`src/rtl/host_frame_receiver_pkg.sv`:
```
// Shared definitions for the host command frame format.
// The downstream transmitter framer builds its frames from these same constants.
package host_frame_receiver_pkg;

    // Receiver parse states.
    typedef enum logic [2:0] {
        StHunt,
        StCtrl,
        StData,
        StCheck,
        StDeliver,
        StHold
    } rxState_t;

    localparam int unsigned FRAME_DATA_BYTES = 4;
    localparam int unsigned FRAME_IDX_W      = $clog2(FRAME_DATA_BYTES);

    localparam logic [7:0] DEFAULT_SYNC_BYTE = 8'hA5;

    // Byte positions within a frame: SYNC, control, data MSB..LSB, checksum.
    localparam int unsigned FRAME_POS_SYNC = 0;
    localparam int unsigned FRAME_POS_CTRL = 1;
    localparam int unsigned FRAME_POS_DATA = 2;
    localparam int unsigned FRAME_POS_CHK  = FRAME_POS_DATA + FRAME_DATA_BYTES;
    localparam int unsigned FRAME_LEN      = FRAME_POS_CHK + 1;

    // Checksum is the XOR of control and all data bytes; SYNC is excluded.
    function automatic logic [7:0] frameChecksum(input logic [7:0]  ctrl,
                                                 input logic [31:0] data);
        return ctrl ^ data[31:24] ^ data[23:16] ^ data[15:8] ^ data[7:0];
    endfunction

endpackage

```
`src/rtl/host_frame_receiver_rx_timeout_timer.sv`:
```
// Inter-byte idle timer for a frame in progress.
// expired is a single-cycle pulse; a kick in the same cycle suppresses it.
module rx_timeout_timer #(
    parameter int unsigned TIMEOUT_CYCLES = 100000
) (
    input  logic masterClock,
    input  logic reset,
    input  logic enable,
    input  logic kick,
    output logic expired
);

    localparam int unsigned CNT_W = (TIMEOUT_CYCLES > 1) ? $clog2(TIMEOUT_CYCLES) : 1;
    localparam logic [CNT_W-1:0] LAST_COUNT = CNT_W'(TIMEOUT_CYCLES - 1);

    logic [CNT_W-1:0] count_q;
    logic [CNT_W-1:0] count_d;

    // Expiry fires only while armed and with no byte arriving this cycle.
    always_comb begin
        expired = enable && !kick && (count_q == LAST_COUNT);
    end

    // Count idle cycles; restart on any byte, when disarmed, or after expiry.
    always_comb begin
        count_d = count_q + CNT_W'(1);
        if (!enable || kick || expired) begin
            count_d = '0;
        end
    end

    // Counter register.
    always_ff @(posedge masterClock or negedge reset) begin
        if (!reset) begin
            count_q <= '0;
        end else begin
            count_q <= count_d;
        end
    end

endmodule

```
`src/rtl/host_frame_receiver.sv`:
```
// Parses the UART host byte stream into command frames and hands each valid
// frame to the process with a dataReceived / clearDR handshake.
// Bad checksums, inter-byte timeouts and overruns are dropped and counted.
module host_frame_receiver
    import host_frame_receiver_pkg::*;
#(
    parameter logic [7:0]  SYNC_BYTE      = DEFAULT_SYNC_BYTE,
    parameter int unsigned TIMEOUT_CYCLES = 100000,
    parameter int unsigned ERR_CNT_W      = 8
) (
    input  logic                 masterClock,
    input  logic                 reset,
    input  logic                 rxValid,
    input  logic [7:0]           rxByte,
    input  logic                 clearDR,
    output logic                 dataReceived,
    output logic [7:0]           control,
    output logic [31:0]          inputData,
    output logic                 frameError,
    output logic [ERR_CNT_W-1:0] chkErrCount,
    output logic [ERR_CNT_W-1:0] timeoutCount,
    output logic [ERR_CNT_W-1:0] overrunCount
);

    rxState_t               state_q, state_d;
    logic [7:0]             ctrlShadow_q, ctrlShadow_d;
    logic [31:0]            dataShadow_q, dataShadow_d;
    logic [7:0]             chk_q, chk_d;
    logic [FRAME_IDX_W-1:0] idx_q, idx_d;

    logic                   dataReceived_q, dataReceived_d;
    logic [7:0]             control_q, control_d;
    logic [31:0]            inputData_q, inputData_d;
    logic                   frameError_q, frameError_d;
    logic [ERR_CNT_W-1:0]   chkErrCount_q, chkErrCount_d;
    logic [ERR_CNT_W-1:0]   timeoutCount_q, timeoutCount_d;
    logic [ERR_CNT_W-1:0]   overrunCount_q, overrunCount_d;

    logic                   timerEnable;
    logic                   timerExpired;
    logic                   incChk, incTimeout, incOverrun;

    // Timer is armed only while a frame is partially received.
    always_comb begin
        timerEnable = (state_q == StCtrl) || (state_q == StData) || (state_q == StCheck);
    end

    rx_timeout_timer #(
        .TIMEOUT_CYCLES(TIMEOUT_CYCLES)
    ) u_rx_timeout_timer (
        .masterClock(masterClock),
        .reset      (reset),
        .enable     (timerEnable),
        .kick       (rxValid),
        .expired    (timerExpired)
    );

    // Frame parser next-state and error classification.
    always_comb begin
        state_d        = state_q;
        ctrlShadow_d   = ctrlShadow_q;
        dataShadow_d   = dataShadow_q;
        chk_d          = chk_q;
        idx_d          = idx_q;
        dataReceived_d = dataReceived_q;
        control_d      = control_q;
        inputData_d    = inputData_q;
        incChk         = 1'b0;
        incTimeout     = 1'b0;
        incOverrun     = 1'b0;

        unique case (state_q)
            StHunt: begin
                if (rxValid && (rxByte == SYNC_BYTE)) begin
                    state_d      = StCtrl;
                    chk_d        = '0;
                    ctrlShadow_d = '0;
                    dataShadow_d = '0;
                end
            end
            StCtrl: begin
                if (rxValid) begin
                    ctrlShadow_d = rxByte;
                    chk_d        = rxByte;
                    idx_d        = '0;
                    state_d      = StData;
                end else if (timerExpired) begin
                    incTimeout = 1'b1;
                    state_d    = StHunt;
                end
            end
            StData: begin
                if (rxValid) begin
                    dataShadow_d = {dataShadow_q[23:0], rxByte};
                    chk_d        = chk_q ^ rxByte;
                    idx_d        = idx_q + FRAME_IDX_W'(1);
                    if (idx_q == FRAME_IDX_W'(FRAME_DATA_BYTES - 1)) begin
                        state_d = StCheck;
                    end
                end else if (timerExpired) begin
                    incTimeout = 1'b1;
                    state_d    = StHunt;
                end
            end
            StCheck: begin
                if (rxValid) begin
                    if (rxByte == chk_q) begin
                        control_d   = ctrlShadow_q;
                        inputData_d = dataShadow_q;
                        state_d     = StDeliver;
                    end else begin
                        incChk  = 1'b1;
                        state_d = StHunt;
                    end
                end else if (timerExpired) begin
                    incTimeout = 1'b1;
                    state_d    = StHunt;
                end
            end
            StDeliver: begin
                incOverrun = rxValid;
                // Wait for the process to release its previous clear first.
                if (!clearDR) begin
                    dataReceived_d = 1'b1;
                    state_d        = StHold;
                end
            end
            StHold: begin
                incOverrun = rxValid;
                if (clearDR) begin
                    dataReceived_d = 1'b0;
                    state_d        = StHunt;
                end
            end
            default: begin
                state_d = StHunt;
            end
        endcase
    end

    // Saturating error counters and the shared error pulse.
    always_comb begin
        chkErrCount_d  = chkErrCount_q;
        timeoutCount_d = timeoutCount_q;
        overrunCount_d = overrunCount_q;
        frameError_d   = incChk || incTimeout || incOverrun;
        if (incChk && (chkErrCount_q != '1)) begin
            chkErrCount_d = chkErrCount_q + ERR_CNT_W'(1);
        end
        if (incTimeout && (timeoutCount_q != '1)) begin
            timeoutCount_d = timeoutCount_q + ERR_CNT_W'(1);
        end
        if (incOverrun && (overrunCount_q != '1)) begin
            overrunCount_d = overrunCount_q + ERR_CNT_W'(1);
        end
    end

    // State, shadow and output registers.
    always_ff @(posedge masterClock or negedge reset) begin
        if (!reset) begin
            state_q        <= StHunt;
            ctrlShadow_q   <= '0;
            dataShadow_q   <= '0;
            chk_q          <= '0;
            idx_q          <= '0;
            dataReceived_q <= 1'b0;
            control_q      <= '0;
            inputData_q    <= '0;
            frameError_q   <= 1'b0;
            chkErrCount_q  <= '0;
            timeoutCount_q <= '0;
            overrunCount_q <= '0;
        end else begin
            state_q        <= state_d;
            ctrlShadow_q   <= ctrlShadow_d;
            dataShadow_q   <= dataShadow_d;
            chk_q          <= chk_d;
            idx_q          <= idx_d;
            dataReceived_q <= dataReceived_d;
            control_q      <= control_d;
            inputData_q    <= inputData_d;
            frameError_q   <= frameError_d;
            chkErrCount_q  <= chkErrCount_d;
            timeoutCount_q <= timeoutCount_d;
            overrunCount_q <= overrunCount_d;
        end
    end

    assign dataReceived = dataReceived_q;
    assign control      = control_q;
    assign inputData    = inputData_q;
    assign frameError   = frameError_q;
    assign chkErrCount  = chkErrCount_q;
    assign timeoutCount = timeoutCount_q;
    assign overrunCount = overrunCount_q;

endmodule

```
`config.mk`:
```
export PLATFORM = ihp-sg13g2
export DESIGN_NAME = host_frame_receiver
export DESIGN_NICKNAME = d
export VERILOG_FILES = /design/src/rtl/host_frame_receiver_pkg.sv /design/src/rtl/host_frame_receiver_rx_timeout_timer.sv /design/src/rtl/host_frame_receiver.sv
export SDC_FILE = /design/constraint.sdc
export NUM_CORES = 1
export LEC_CHECK = 0
export BUFFER_PORTS_ARGS = -buffer_cell sg13g2_buf_1
export CAP_MARGIN = 5
export CORE_MARGIN = 20
export CORE_UTILIZATION = 45
export CTS_CLUSTER_SIZE = 5
export DETAILED_ROUTE_END_ITERATION = 6
export GPL_TIMING_DRIVEN = 0
export HOLD_SLACK_MARGIN = 0.1
export PLACE_DENSITY = 0.7
export SYNTH_ARGS = -nofsm -noshare
export SYNTH_HDL_FRONTEND = slang
export SYNTH_HIERARCHICAL = 1
export SYNTH_SLANG_ARGS = --single-unit
```
`constraint.sdc`:
```
create_clock -name masterClock -period 2.4 [get_ports masterClock]
set_input_delay 0.48 -clock masterClock [delete_from_list [all_inputs] [get_ports masterClock]]
set_output_delay 0.48 -clock masterClock [all_outputs]
set_load 0.01 [all_outputs]
```
==> run summary, run 1 <==
The number of max-fanout violations in the final report came out at 1. The number of global-route vias before repair came out at 4995. The total routed wirelength came out at 20800 um. The floorplan step defined a die boundary enclosing 0.0401 mm^2. Setup repair after global routing left no endpoint under its margin. The category of cells accounting for the largest share of critical-path delay is buffers and inverters. The remaining antenna violation count after routing came out at 0.

The detailed placement HPWL is 15500 um. The post-cts gate resize count came out at 0. The number of antenna violations at the first check in global routing came out at 0. After the first detailed-routing iteration, the DRC count stood at 164. The final-report max-slew violation count came out at 0. After detailed routing, the number of remaining DRC violations is 0.

The data required time of the worst path is 2.64 ns. The leakage power is 0.779 uW. Routability-driven placement finished with a final weighted congestion of 0.518. The footprint of the multi-input gates came out at 0.00414 mm^2. CTS placed an instance of sg13g2_buf_8 at the clock tree root.

The share of layout cells above drive strength 1 came out at 12.7%. The portion of the post-synthesis area used by sequential elements came out at 57.6%. The deepest clock path buffer count came out at 3. The net count of the finished layout is 756. The mean cell area of the mapped netlist came out at 20.1 um^2. The number of maximum-capacitance violations is 0. TritonCTS built the clock tree. The total power came out at 7340 uW. The peak supply drop is 12.0 mV. The count of inserted tapcells is 0.

The worst slack on hold paths came out at 0.285 ns. The critical path goes through buf_1 > buf_8 > buf_1 > nand2b_2 > nor2_2 > buf_1 > nand3_1 > buf_4 > buf_16 > buf_1 > mux2_1. The most used cell along the critical path is sg13g2_buf_1.

The fill cell instance count of the final layout came out at 1273. The headroom to the max-slew limit is 85.0%. In this run the worst hold path is classified as reg -> reg.

The cell count after placement is 693. The run finished, with violations left. In the synthesized netlist, the number of instances is 575.

The total nets after synthesis is 587. The final-report setup violation count is 0. Global routing used 7.13% of the available tracks. The post-route clock period utilization is 73.2%. The fmax is 569 MHz. The number of hold buffers added after CTS was 0.

The count of placed standard cells in the final layout, fillers left out came out at 750. Pin placement for this block handled 78 I/O pins. The critical path buffer and inverter count is 7. The critical path class is in -> reg. 0 antenna diodes ended up in the layout. The checks that failed: fanout limit. The number of synthesis warnings came out at 4.

The total of buffers placed on input and output ports came out at 69. The worst setup path is launched from an input port. The number of iterations in the first detailed-routing pass came out at 4. The area of the core came out at 0.0248 mm^2. The synthesized netlist occupies a cell area of 0.0116 mm^2. The number of buffers inserted to repair setup after CTS came out at 0. The floorplan step set the die width to 200 um.

Synthesis inferred 136 register bits. The maximum number of pins on one net before global-route repair came out at 17. The sort of element at the end of the critical path is a flop. The area growth from synthesis to layout is 20.8%.

The largest fanout of any net on the critical path came out at 8. The y dimension of the die is 200 um. The H-tree generated during clock tree synthesis spans 5 levels. On the final layout, the worst clock skew is 0.0205 ns. The clock latency on the worst-skew pair is 0.37 ns. The hold violation total from the final report came out at 0. The number of sinks driven by the clock tree came out at 136.

TritonCTS created 49 clock buffers. The delay contributed by the slowest stage of the critical path came out at 0.19 ns. The first global-routing pass estimated 33000 um of wire. The detailed-route via count is 4679.

The number of vias per cell is 6.24. In this run the power density over the cells is 526 mW/mm^2. The overflow left after global routing is 0.

The count of unique library cells instantiated by Yosys came out at 35. The largest individual stage delay along the critical path comes from the cell sg13g2_buf_1. For the pin with the worst max-slew slack, the measured transition is 0.376 ns. After detailed routing, the average wire length per cell comes to 27.8 um. After clock tree synthesis, the clock-pin slew on the worst setup and hold paths is 0.02 ns. The worst path in the final design needs a cycle of 1.76 ns, including I/O delays and setup. Registers take 0.00666 mm^2. The critical path arrival is 2.00 ns. The row count came out at 41. The starting density of the core is 46.7%.
[synthesized netlist by cell type (all sizes together)]
cell type	number	area share [%]
a21o	10	1.1
a21oi	13	1.1
a22oi	2	0.19
and2	7	0.55
and3	12	1.3
and4	9	1.1
buf	38	6.0
dfrbpq	136	58
inv	12	0.56
mux2	44	6.9
nand2	100	6.3
nand2b	4	0.36
nand3	14	1.1
nand3b	2	0.22
nand4	14	1.3
nor2	28	1.8
nor2b	6	0.50
nor3	9	0.77
nor4	7	0.85
o21ai	69	5.4
or2	1	0.078
or4	1	0.13
xnor2	20	2.5
xor2	17	2.1
[metrics by stage]
| stage | util, % | worst slack, ns | TNS (ns) | area [um^2] |
|---|---|---|---|---|
| detailed placement | 50.1 | 0.282 | 0 | 12400 |
| CTS | 56.4 | 0.646 | 0 | 14000 |
| floorplan | - | 0.990 | 0 | 11600 |
| global placement | 48.7 | -1.47 | -195.01 | 12100 |
| finish | 56.4 | 0.644 | 0 | 14000 |
| global route | 56.4 | 0.447 | 0 | 14000 |
[cell type report]
cell class,instances,area share [%]
sequential,136,47.7
multi-input combinational,389,29.6
clock buffer,49,10.8
timing repair buffer,118,6.13
buffer,38,4.96
inverter,12,0.468
clock inverter,8,0.312
[per-layer routing]
layer   GRT usage (%)  up-vias  wire (um)
Metal2           17.7     2149      11100
Metal3           11.4       95       9270
Metal1              -     2435          -
Metal4         0.0891        0        504
Metal5              0        -          0
[power breakdown]
| group | internal, uW | switching, uW |
|---|---|---|
| logic | 364 | 538 |
| clock network | 1980 | 819 |
| registers | 3490 | 150 |
[final timing paths]
path	slack [ns]	startpoint	to	cells past startpoint
worst max-delay path	0.64	rxValid	control[7]	11
worst min-delay path	0.29	dataShadow_q[28]	dataShadow_q[28]	2
worst max register to register	0.67	state_q[1]	timeoutCount[2]	11
worst min register to register	0.29	dataShadow_q[28]	dataShadow_q[28]	2
max in group asynchronous	1.20	reset	chkErrCount[6]	5
min in group asynchronous	0.62	reset	ctrlShadow_q[7]	3
[layout by cell type (no fill, tap or decap), drive strengths merged]
cell / synthesis / routed
a21oi: 13 / 13
inv: 12 / 20
and3: 12 / 12
xor2: 17 / 17
a21o: 10 / 10
o21ai: 69 / 69
nor3: 9 / 9
buf: 38 / 205
mux2: 44 / 44
and2: 7 / 7
dfrbpq: 136 / 136
a22oi: 2 / 2
nand2: 100 / 100
nand4: 14 / 14
nand2b: 4 / 4
nor4: 7 / 7
or4: 1 / 1
or2: 1 / 1
nand3b: 2 / 2
nor2b: 6 / 6
and4: 9 / 9
nor2: 28 / 28
xnor2: 20 / 20
nand3: 14 / 14
[state kept, by name (all words and copies together) (netlist names), 2 cells and up]
signal / cells
overrunCount: 8
chkErrCount: 8
inputData: 32
state_q: 3
ctrlShadow_q: 8
idx_q: 2
timeoutCount: 8
control: 8
u_rx_timeout_timer/count_q: 17
dataShadow_q: 32
chk_q: 8
[worst reg2reg max path, stage by stage, from the launching register on]
cell	delay, ns
sg13g2_dfrbpq_1	0.18
sg13g2_buf_4	0.09
sg13g2_buf_1	0.16
sg13g2_nor2_1	0.14
sg13g2_nor2_1	0.10
sg13g2_nand2b_1	0.11
sg13g2_nor3_1	0.17
sg13g2_inv_1	0.06
sg13g2_or4_1	0.24
sg13g2_a21oi_2	0.14
sg13g2_nand3_1	0.13
sg13g2_xnor2_1	0.11
[cell families (layout without fill, tap and decap cells)]
kind of cell | after synthesis | count (layout) | synth area share, %
XOR/XNOR | 37 | 37 | 4.65
multiplexers | 44 | 44 | 6.91
flip-flops | 136 | 136 | 57.6
AND/OR/NAND/NOR | 214 | 214 | 16.4
AO/OA/AOI/OAI | 94 | 94 | 7.81
buffers and inverters | 50 | 225 | 6.56
No activity file was read; power rests on OpenSTA's default activity.
==> inputs of run 2 (changes only) <==
ABC_AREA = 1   (was not set)
PLACE_DENSITY = 0.72   (was 0.7)
clock period = 1.5 ns   (was 2.4 ns; I/O delays follow)
==> run summary, run 2 <==
The area of the core is 0.0248 mm^2. The count of hold-fix buffers inserted at cts came out at 0. The worst setup path is launched from a flop. TritonCTS built the clock tree. After detailed routing, the total wire length is 21600 um.

The total power density per cell area is 808 mW/mm^2. In the final design database the tool counted 958 nets. The number of iterations in the first detailed-routing pass came out at 4.

The first global-routing pass estimated 34000 um of wire. The min-delay analysis places its worst path in the category in -> reg. The deepest clock path buffer count is 3. Final hold analysis gives a worst-case slack of 0.126 ns. The number of antenna violations at the first check in global routing is 0. The count of placed standard cells in the final layout, fillers left out came out at 952. The antenna diode count is 0.

The area growth from synthesis to layout is 24.1%. By area the synthesized netlist is led by sg13g2_dfrbpq_1 57%, sg13g2_nand2_1 13%, sg13g2_o21ai_1 5.3%, sg13g2_nand3_1 3.8%, sg13g2_inv_1 3.5%. The leakage power is 0.741 uW. The critical path buffer and inverter count came out at 3. Leaving out fill and tap cells, the most frequent cell in the layout is sg13g2_nand2_1.

The worst-case setup slack after placement is -0.336 ns. The cell count after synthesis came out at 738. Once placement completed, the tool counted placed cells totaling 870.

The hold violation total from the final report is 0. The worst-margin pin slew came out at 0.265 ns. The count of inserted tapcells came out at 0.

In the layout the commonest cells are 205 x sg13g2_nand2_1, 157 x sg13g2_buf_1, 130 x sg13g2_dfrbpq_1, 80 x sg13g2_inv_1, 68 x sg13g2_o21ai_1. The time the final worst path needs with I/O delays and setup is 1.48 ns. The cell area that synthesis handed to floorplanning was 0.0116 mm^2. The mean cell area of the mapped netlist is 15.8 um^2. The biggest area consumer among synthesized cells is sg13g2_dfrbpq_1. The remaining antenna violation count after routing is 0. The tool flagged a number of max-cap violations equal to 0.

Entering global routing, the biggest net connects 17 pins. The synthesized netlist contains 28 unique library cells. The critical path class is reg -> reg.

The total non-filler cell area in the finished layout came out at 0.0144 mm^2. The total die area is 0.0403 mm^2. The largest fanout of any net on the critical path came out at 8. Setup repair after global routing could not meet its margin everywhere. The total CTS buffers is 49. The portion of synthesized cell area occupied by the leading cell type came out at 57.2%. After synthesis, the share of cell area in mux cells is 0%. The fill cell instance count of the final layout came out at 1330. The most used cell along the critical path is sg13g2_nor4_2. The sort of element at the end of the critical path is a flop. The Metal4 wirelength from detailed routing is 565 um. The y dimension of the die is 201 um. The synthesized netlist devotes 5.80% of its cell area to compound gates. The worst path meets setup with 0.0235 ns of slack. The clock latency on the worst-skew pair came out at 0.36 ns.

The category of cells accounting for the largest share of critical-path delay is simple AND/OR/NAND/NOR gates. The critical path goes through nor4_2 > nand4_1 > nor4_2 > and2_1 > inv_2 > nor4_2 > nand2_1 > buf_2 > buf_4 > o21ai_1. Timing would allow up to 677 MHz. The most common cell in the synthesized netlist is sg13g2_nand2_1.

The xor/xnor cell area share of the yosys netlist came out at 2.99%. The tree is rooted in a sg13g2_buf_8. The length of routed wiring on Metal2 is 11500 um. The share of layout cells above drive strength 1 is 12.3%. The worst path uses 98.4% of the clock period. After synthesis, the largest family of logic cells by area is simple AND/OR/NAND/NOR gates.

The clock-pin slew on the worst setup and hold paths is 0.03 ns. The detailed-route via count came out at 5298. The portion of the post-synthesis area used by sequential elements came out at 57.2%. The total track usage is 7.29%. The number of synthesis warnings is 4.

The total nets after synthesis is 750. The detailed-route DRC error count is 0. The number of max-fanout violations in the final report came to 1. Clock skew on the completed layout was measured at 0.00564 ns. The maximum level of the CTS H-tree came out at 5. The number of global-route vias before repair came to 5462. The number of sinks driven by the clock tree came out at 136.

The detailed placement HPWL came out at 16000 um. The simple-gate area share of the yosys netlist is 27.4%. The number of vias per cell came out at 5.57. The data required time of the worst path came out at 1.73 ns. The delay contributed by the slowest stage of the critical path came out at 0.19 ns. The overflow left after global routing came out at 0.

The violation count after the first detailed-route iteration is 209. The number of storage elements in the synthesis netlist came out at 136. Among all flip-flop cells after synthesis, the most frequent one is sg13g2_dfrbpq_1. The amount of wire on Metal3 after detailed routing came out at 9500 um.

From left edge to right edge, the die measures 201 um. The final-report setup violation count came out at 0. The final estimated routing congestion in global placement is 0.504. The critical path arrival came out at 1.71 ns. The slowest cell on the critical path is sg13g2_dfrbpq_2. Counting instances in the post-synthesis netlist gives the leading cell types as 207 x sg13g2_nand2_1, 136 x sg13g2_dfrbpq_1, 74 x sg13g2_inv_1. Summing all placed instances gives a cell area of 0.0126 mm^2. The worst pin sits at a relative slew slack of 89.4%. The checks that failed: fanout limit.

The average detailed-routed wire length per instance is 22.7 um. The total of buffers placed on input and output ports came out at 77. In this run the count of I/O pins placed on the die edge is 78. The final-report max-slew violation count is 0. The starting density of the core is 46.8%. The summed negative setup slack over all endpoints is 0 ns.

The row count is 41. The peak supply drop came out at 42.2 mV. The flow ran to the end, but the final reports show violations.
[run 2: changes by cell type after synthesis, sizes merged, moves of 9 or more]
| cell | change |
|---|---|
| nor3 | +15 |
| mux2 | -44 |
| and3 | -12 |
| inv | +66 |
| and4 | -9 |
| nor2b | +12 |
| a21o | -9 |
| xor2 | -9 |
| nor2 | +28 |
| nand3 | +35 |
| nand2 | +113 |
[run 2: where the power goes]
part	switching, uW	internal [uW]
Combinational	894	543
Clock	1290	3170
Sequential	193	5580
[run 2: cell families after synthesis]
kind of cell,Yosys count
AO/OA/AOI/OAI,74
flip-flops,136
buffers and inverters,111
AND/OR/NAND/NOR,393
XOR/XNOR,24
[run 2: worst paths after layout]
check                                                from                            end  slack, ns  depth (start not counted)
min in group asynchronous                           reset  u_rx_timeout_timer/count_q[4]       0.34                          2
max reg2reg                u_rx_timeout_timer/count_q[11]                timeoutCount[3]       0.02                         10
max in group asynchronous                           reset                  inputData[24]       0.47                          5
min reg2reg                 u_rx_timeout_timer/count_q[0]  u_rx_timeout_timer/count_q[0]       0.28                          1
max                        u_rx_timeout_timer/count_q[11]                timeoutCount[3]       0.02                         10
min                                               clearDR                   dataReceived       0.13                          2
[run 2: metal layers]
metal	global-route usage [%]	up-vias	part of all wire (%)
Metal2	17.9	2342	53
Metal3	11.9	78	44
Metal1	-	2878	-
Metal5	0	-	0
Metal4	0	0	2.6
[run 2: what timing repair did]
item / in CTS / in global routing
setup buffers: 8 / 17
endpoints found under the setup margin: 21 / 66
pin swaps: 6 / 18
gates resized for setup: 11 / 18
[run 2: final cells by class]
cell class	count	area, um^2	share of cell area, %
clock buffer	49	1500	10.4
sequential	136	6670	46.2
clock inverter	8	43.5	0.302
multi-input combinational	491	4270	29.6
inverter	78	443	3.07
timing repair buffer	157	1180	8.15
buffer	33	325	2.25
[run 2: through the flow]
| step | total power (uW) | util (%) |
|---|---|---|
| 6_report | 11700 | 58.1 |
| 5_1_grt | 12100 | 58.1 |
| 4_1_cts | 11700 | 57.3 |
| 3_5_place_dp | 7170 | 50.7 |
| 3_3_place_gp | 7080 | 49.1 |
| 2_1_floorplan | 6680 | - |
==> inputs of run 3 (changes only) <==
CORE_ASPECT_RATIO = 0.5   (was not set)
==> run summary, run 3 (synthesis gave the netlist of run 2 again) <==
The library cell used as clock root buffer is sg13g2_buf_8. The total track usage came out at 7.24%. The deepest clock path buffer count is 3. For this design, the slowest cell found on the critical path is sg13g2_dfrbpq_2. The number of antenna violations at the first check in global routing came out at 0. The worst setup path is of the reg -> reg kind. The total of buffers placed on input and output ports is 77. The row count is 29.

The number of global-route vias before repair is 5572. The count of hold-fix buffers inserted at cts came out at 0. The total overflow left after global routing is 0.

The delay contributed by the slowest stage of the critical path is 0.19 ns. The hold violation total from the final report is 0. The maximum level of the CTS H-tree is 5. For this configuration, the core starts out at a cell density of 46.8%.

Grouping stages by cell kind, the critical path spends the most delay in simple AND/OR/NAND/NOR gates. Entering global routing, the biggest net connects 17 pins. Pin placement for this block handled 78 I/O pins. The amount of wire on Metal3 after detailed routing came out at 9210 um. The detailed-route via count is 5415. CTS saw 136 sinks. STA classifies the critical path startpoint as a flop. The total power density per cell area came out at 814 mW/mm^2. Adding up every negative setup slack in the final design gives 0 ns. For the worst-skew pair, the clock arrives at the later sink with an insertion delay of 0.37 ns. In this design, the critical path's most frequently occurring cell is sg13g2_nor4_2.

The violation count after the first detailed-route iteration came out at 277. The die is 154 um tall. The fmax came out at 693 MHz.

The global-route wire length before repair came out at 35200 um. The detailed-route DRC error count came out at 0. The time the final worst path needs with I/O delays and setup is 1.44 ns. In the final routing, the length of wire on Metal2 measures 12800 um. The sort of element at the end of the critical path is a flop. The leakage power is 0.746 uW.

The setup skew after layout came out at 0.0116 ns. The worst-margin pin slew came out at 0.272 ns. The critical path buffer and inverter count is 3. In the layout the commonest cells are 203 x sg13g2_nand2_1, 147 x sg13g2_buf_1, 130 x sg13g2_dfrbpq_1, 80 x sg13g2_inv_1, 68 x sg13g2_o21ai_1. In the final layout, the share of cells above drive strength 1 is 13.3%.

Of the available clock period, the critical path in the final layout requires 96.1%. The antenna diode count came out at 0. The final-report max-slew violation count is 0. The die is 267 um wide. The number of clock buffers added by TritonCTS is 49. The critical path arrival is 1.68 ns. Relative to the synthesized area, the layout overhead comes to 23.9%. The end-of-flow core utilization is 57.9%. The run finished, with violations left. The final reports fail on fanout limit.

Walking the worst path, the cells encountered are nor4_2 > nand4_1 > nor4_2 > and2_2 > inv_2 > nor4_2 > buf_2 > nand2_2 > buf_8 > o21ai_1. The final estimated routing congestion in global placement is 0.515. The total routed wirelength is 22400 um.

The most frequent standard cell in the layout excluding fill and tap cells is sg13g2_nand2_1. The net count of the finished layout came out at 951. The Metal4 wirelength from detailed routing came out at 397 um. The largest fanout of any net on the critical path is 8.

The number of vias per cell came out at 5.73. Measured against its own limit, the worst slew margin works out to 89.2%. Setup violations remaining at the end of the flow were counted as 0. The design received a total of 0 well taps at floorplan. After detailed routing, the average wire length per cell comes to 23.8 um. The number of maximum-capacitance violations is 0. The clock-pin slew on the worst setup and hold paths came out at 0.03 ns.

The worst hold path belongs to the class in -> reg. The data required time of the worst path came out at 1.74 ns. The pre-antenna-repair detailed-routing pass consisted of 4 iterations. The total die area came out at 0.0411 mm^2.

The area of the core is 0.0249 mm^2. Setup repair after global routing could not meet its margin everywhere. The worst-case IR drop observed on VDD is 21.2 mV. The wire-length estimate of the detail-placed layout is 16400 um. TritonCTS built the clock tree. Once detail routing completed, the nets flagged for antenna violations numbered 0. The number of max-fanout violations in the final report came to 1.
run 3: where the power goes:
part           internal, uW  switching (uW)  total, uW
Clock                  3170            1350       4520
Combinational           540             911       1450
Sequential             5580             185       5760
Total                  9290            2450      11700
run 3: layer usage:
| layer | up-vias | part of all wire (%) | GRT usage, % |
|---|---|---|---|
| Metal3 | 85 | 41 | 10.8 |
| Metal2 | 2465 | 57 | 19.1 |
| Metal5 | - | 0 | 0 |
| Metal1 | 2865 | - | - |
| Metal4 | 0 | 1.8 | 0 |
run 3: area by class of cell:
type                    instances  area (um^2)
clock buffers                  49         1500
flip-flops and latches        136         6670
inverters                      78          443
clock inverters                 8         43.5
plain buffers                  32          314
multi-input cells             491         4290
fillers                      1309        10500
repair buffers                151         1150
run 3: stage by stage:
step	cells	instance area [um^2]	worst slack [ns]	hold WS, ns	total power (uW)
2_1_floorplan	738	11600	0.109	0.258	6680
3_3_place_gp	815	12200	-2.28	0.270	7070
3_5_place_dp	870	12600	-0.421	0.273	7180
4_1_cts	935	14300	0.00155	0.118	11700
5_1_grt	945	14400	-0.0866	0.122	12100
6_report	945	14400	0.0580	0.127	11700
run 3: repair_timing:
action / in CTS / in global routing
setup endpoints to repair: 19 / 68
cloned: 0 / 0
resized for setup: 16 / 22
pin swaps: 7 / 17
setup buffers: 8 / 11
run 3: path summary, 6_finish.rpt:
path                            cells past startpoint                to                      startpoint  slack (ns)
worst max-delay path                               10   timeoutCount[4]  u_rx_timeout_timer/count_q[11]        0.06
worst min-delay path                                2      dataReceived                         clearDR        0.13
worst max register to register                     10   timeoutCount[4]  u_rx_timeout_timer/count_q[11]        0.06
worst min register to register                      2        control[7]                 ctrlShadow_q[7]        0.29
max in group asynchronous                           5  dataShadow_q[12]                           reset        0.45
min in group asynchronous                           2   overrunCount[4]                           reset        0.36
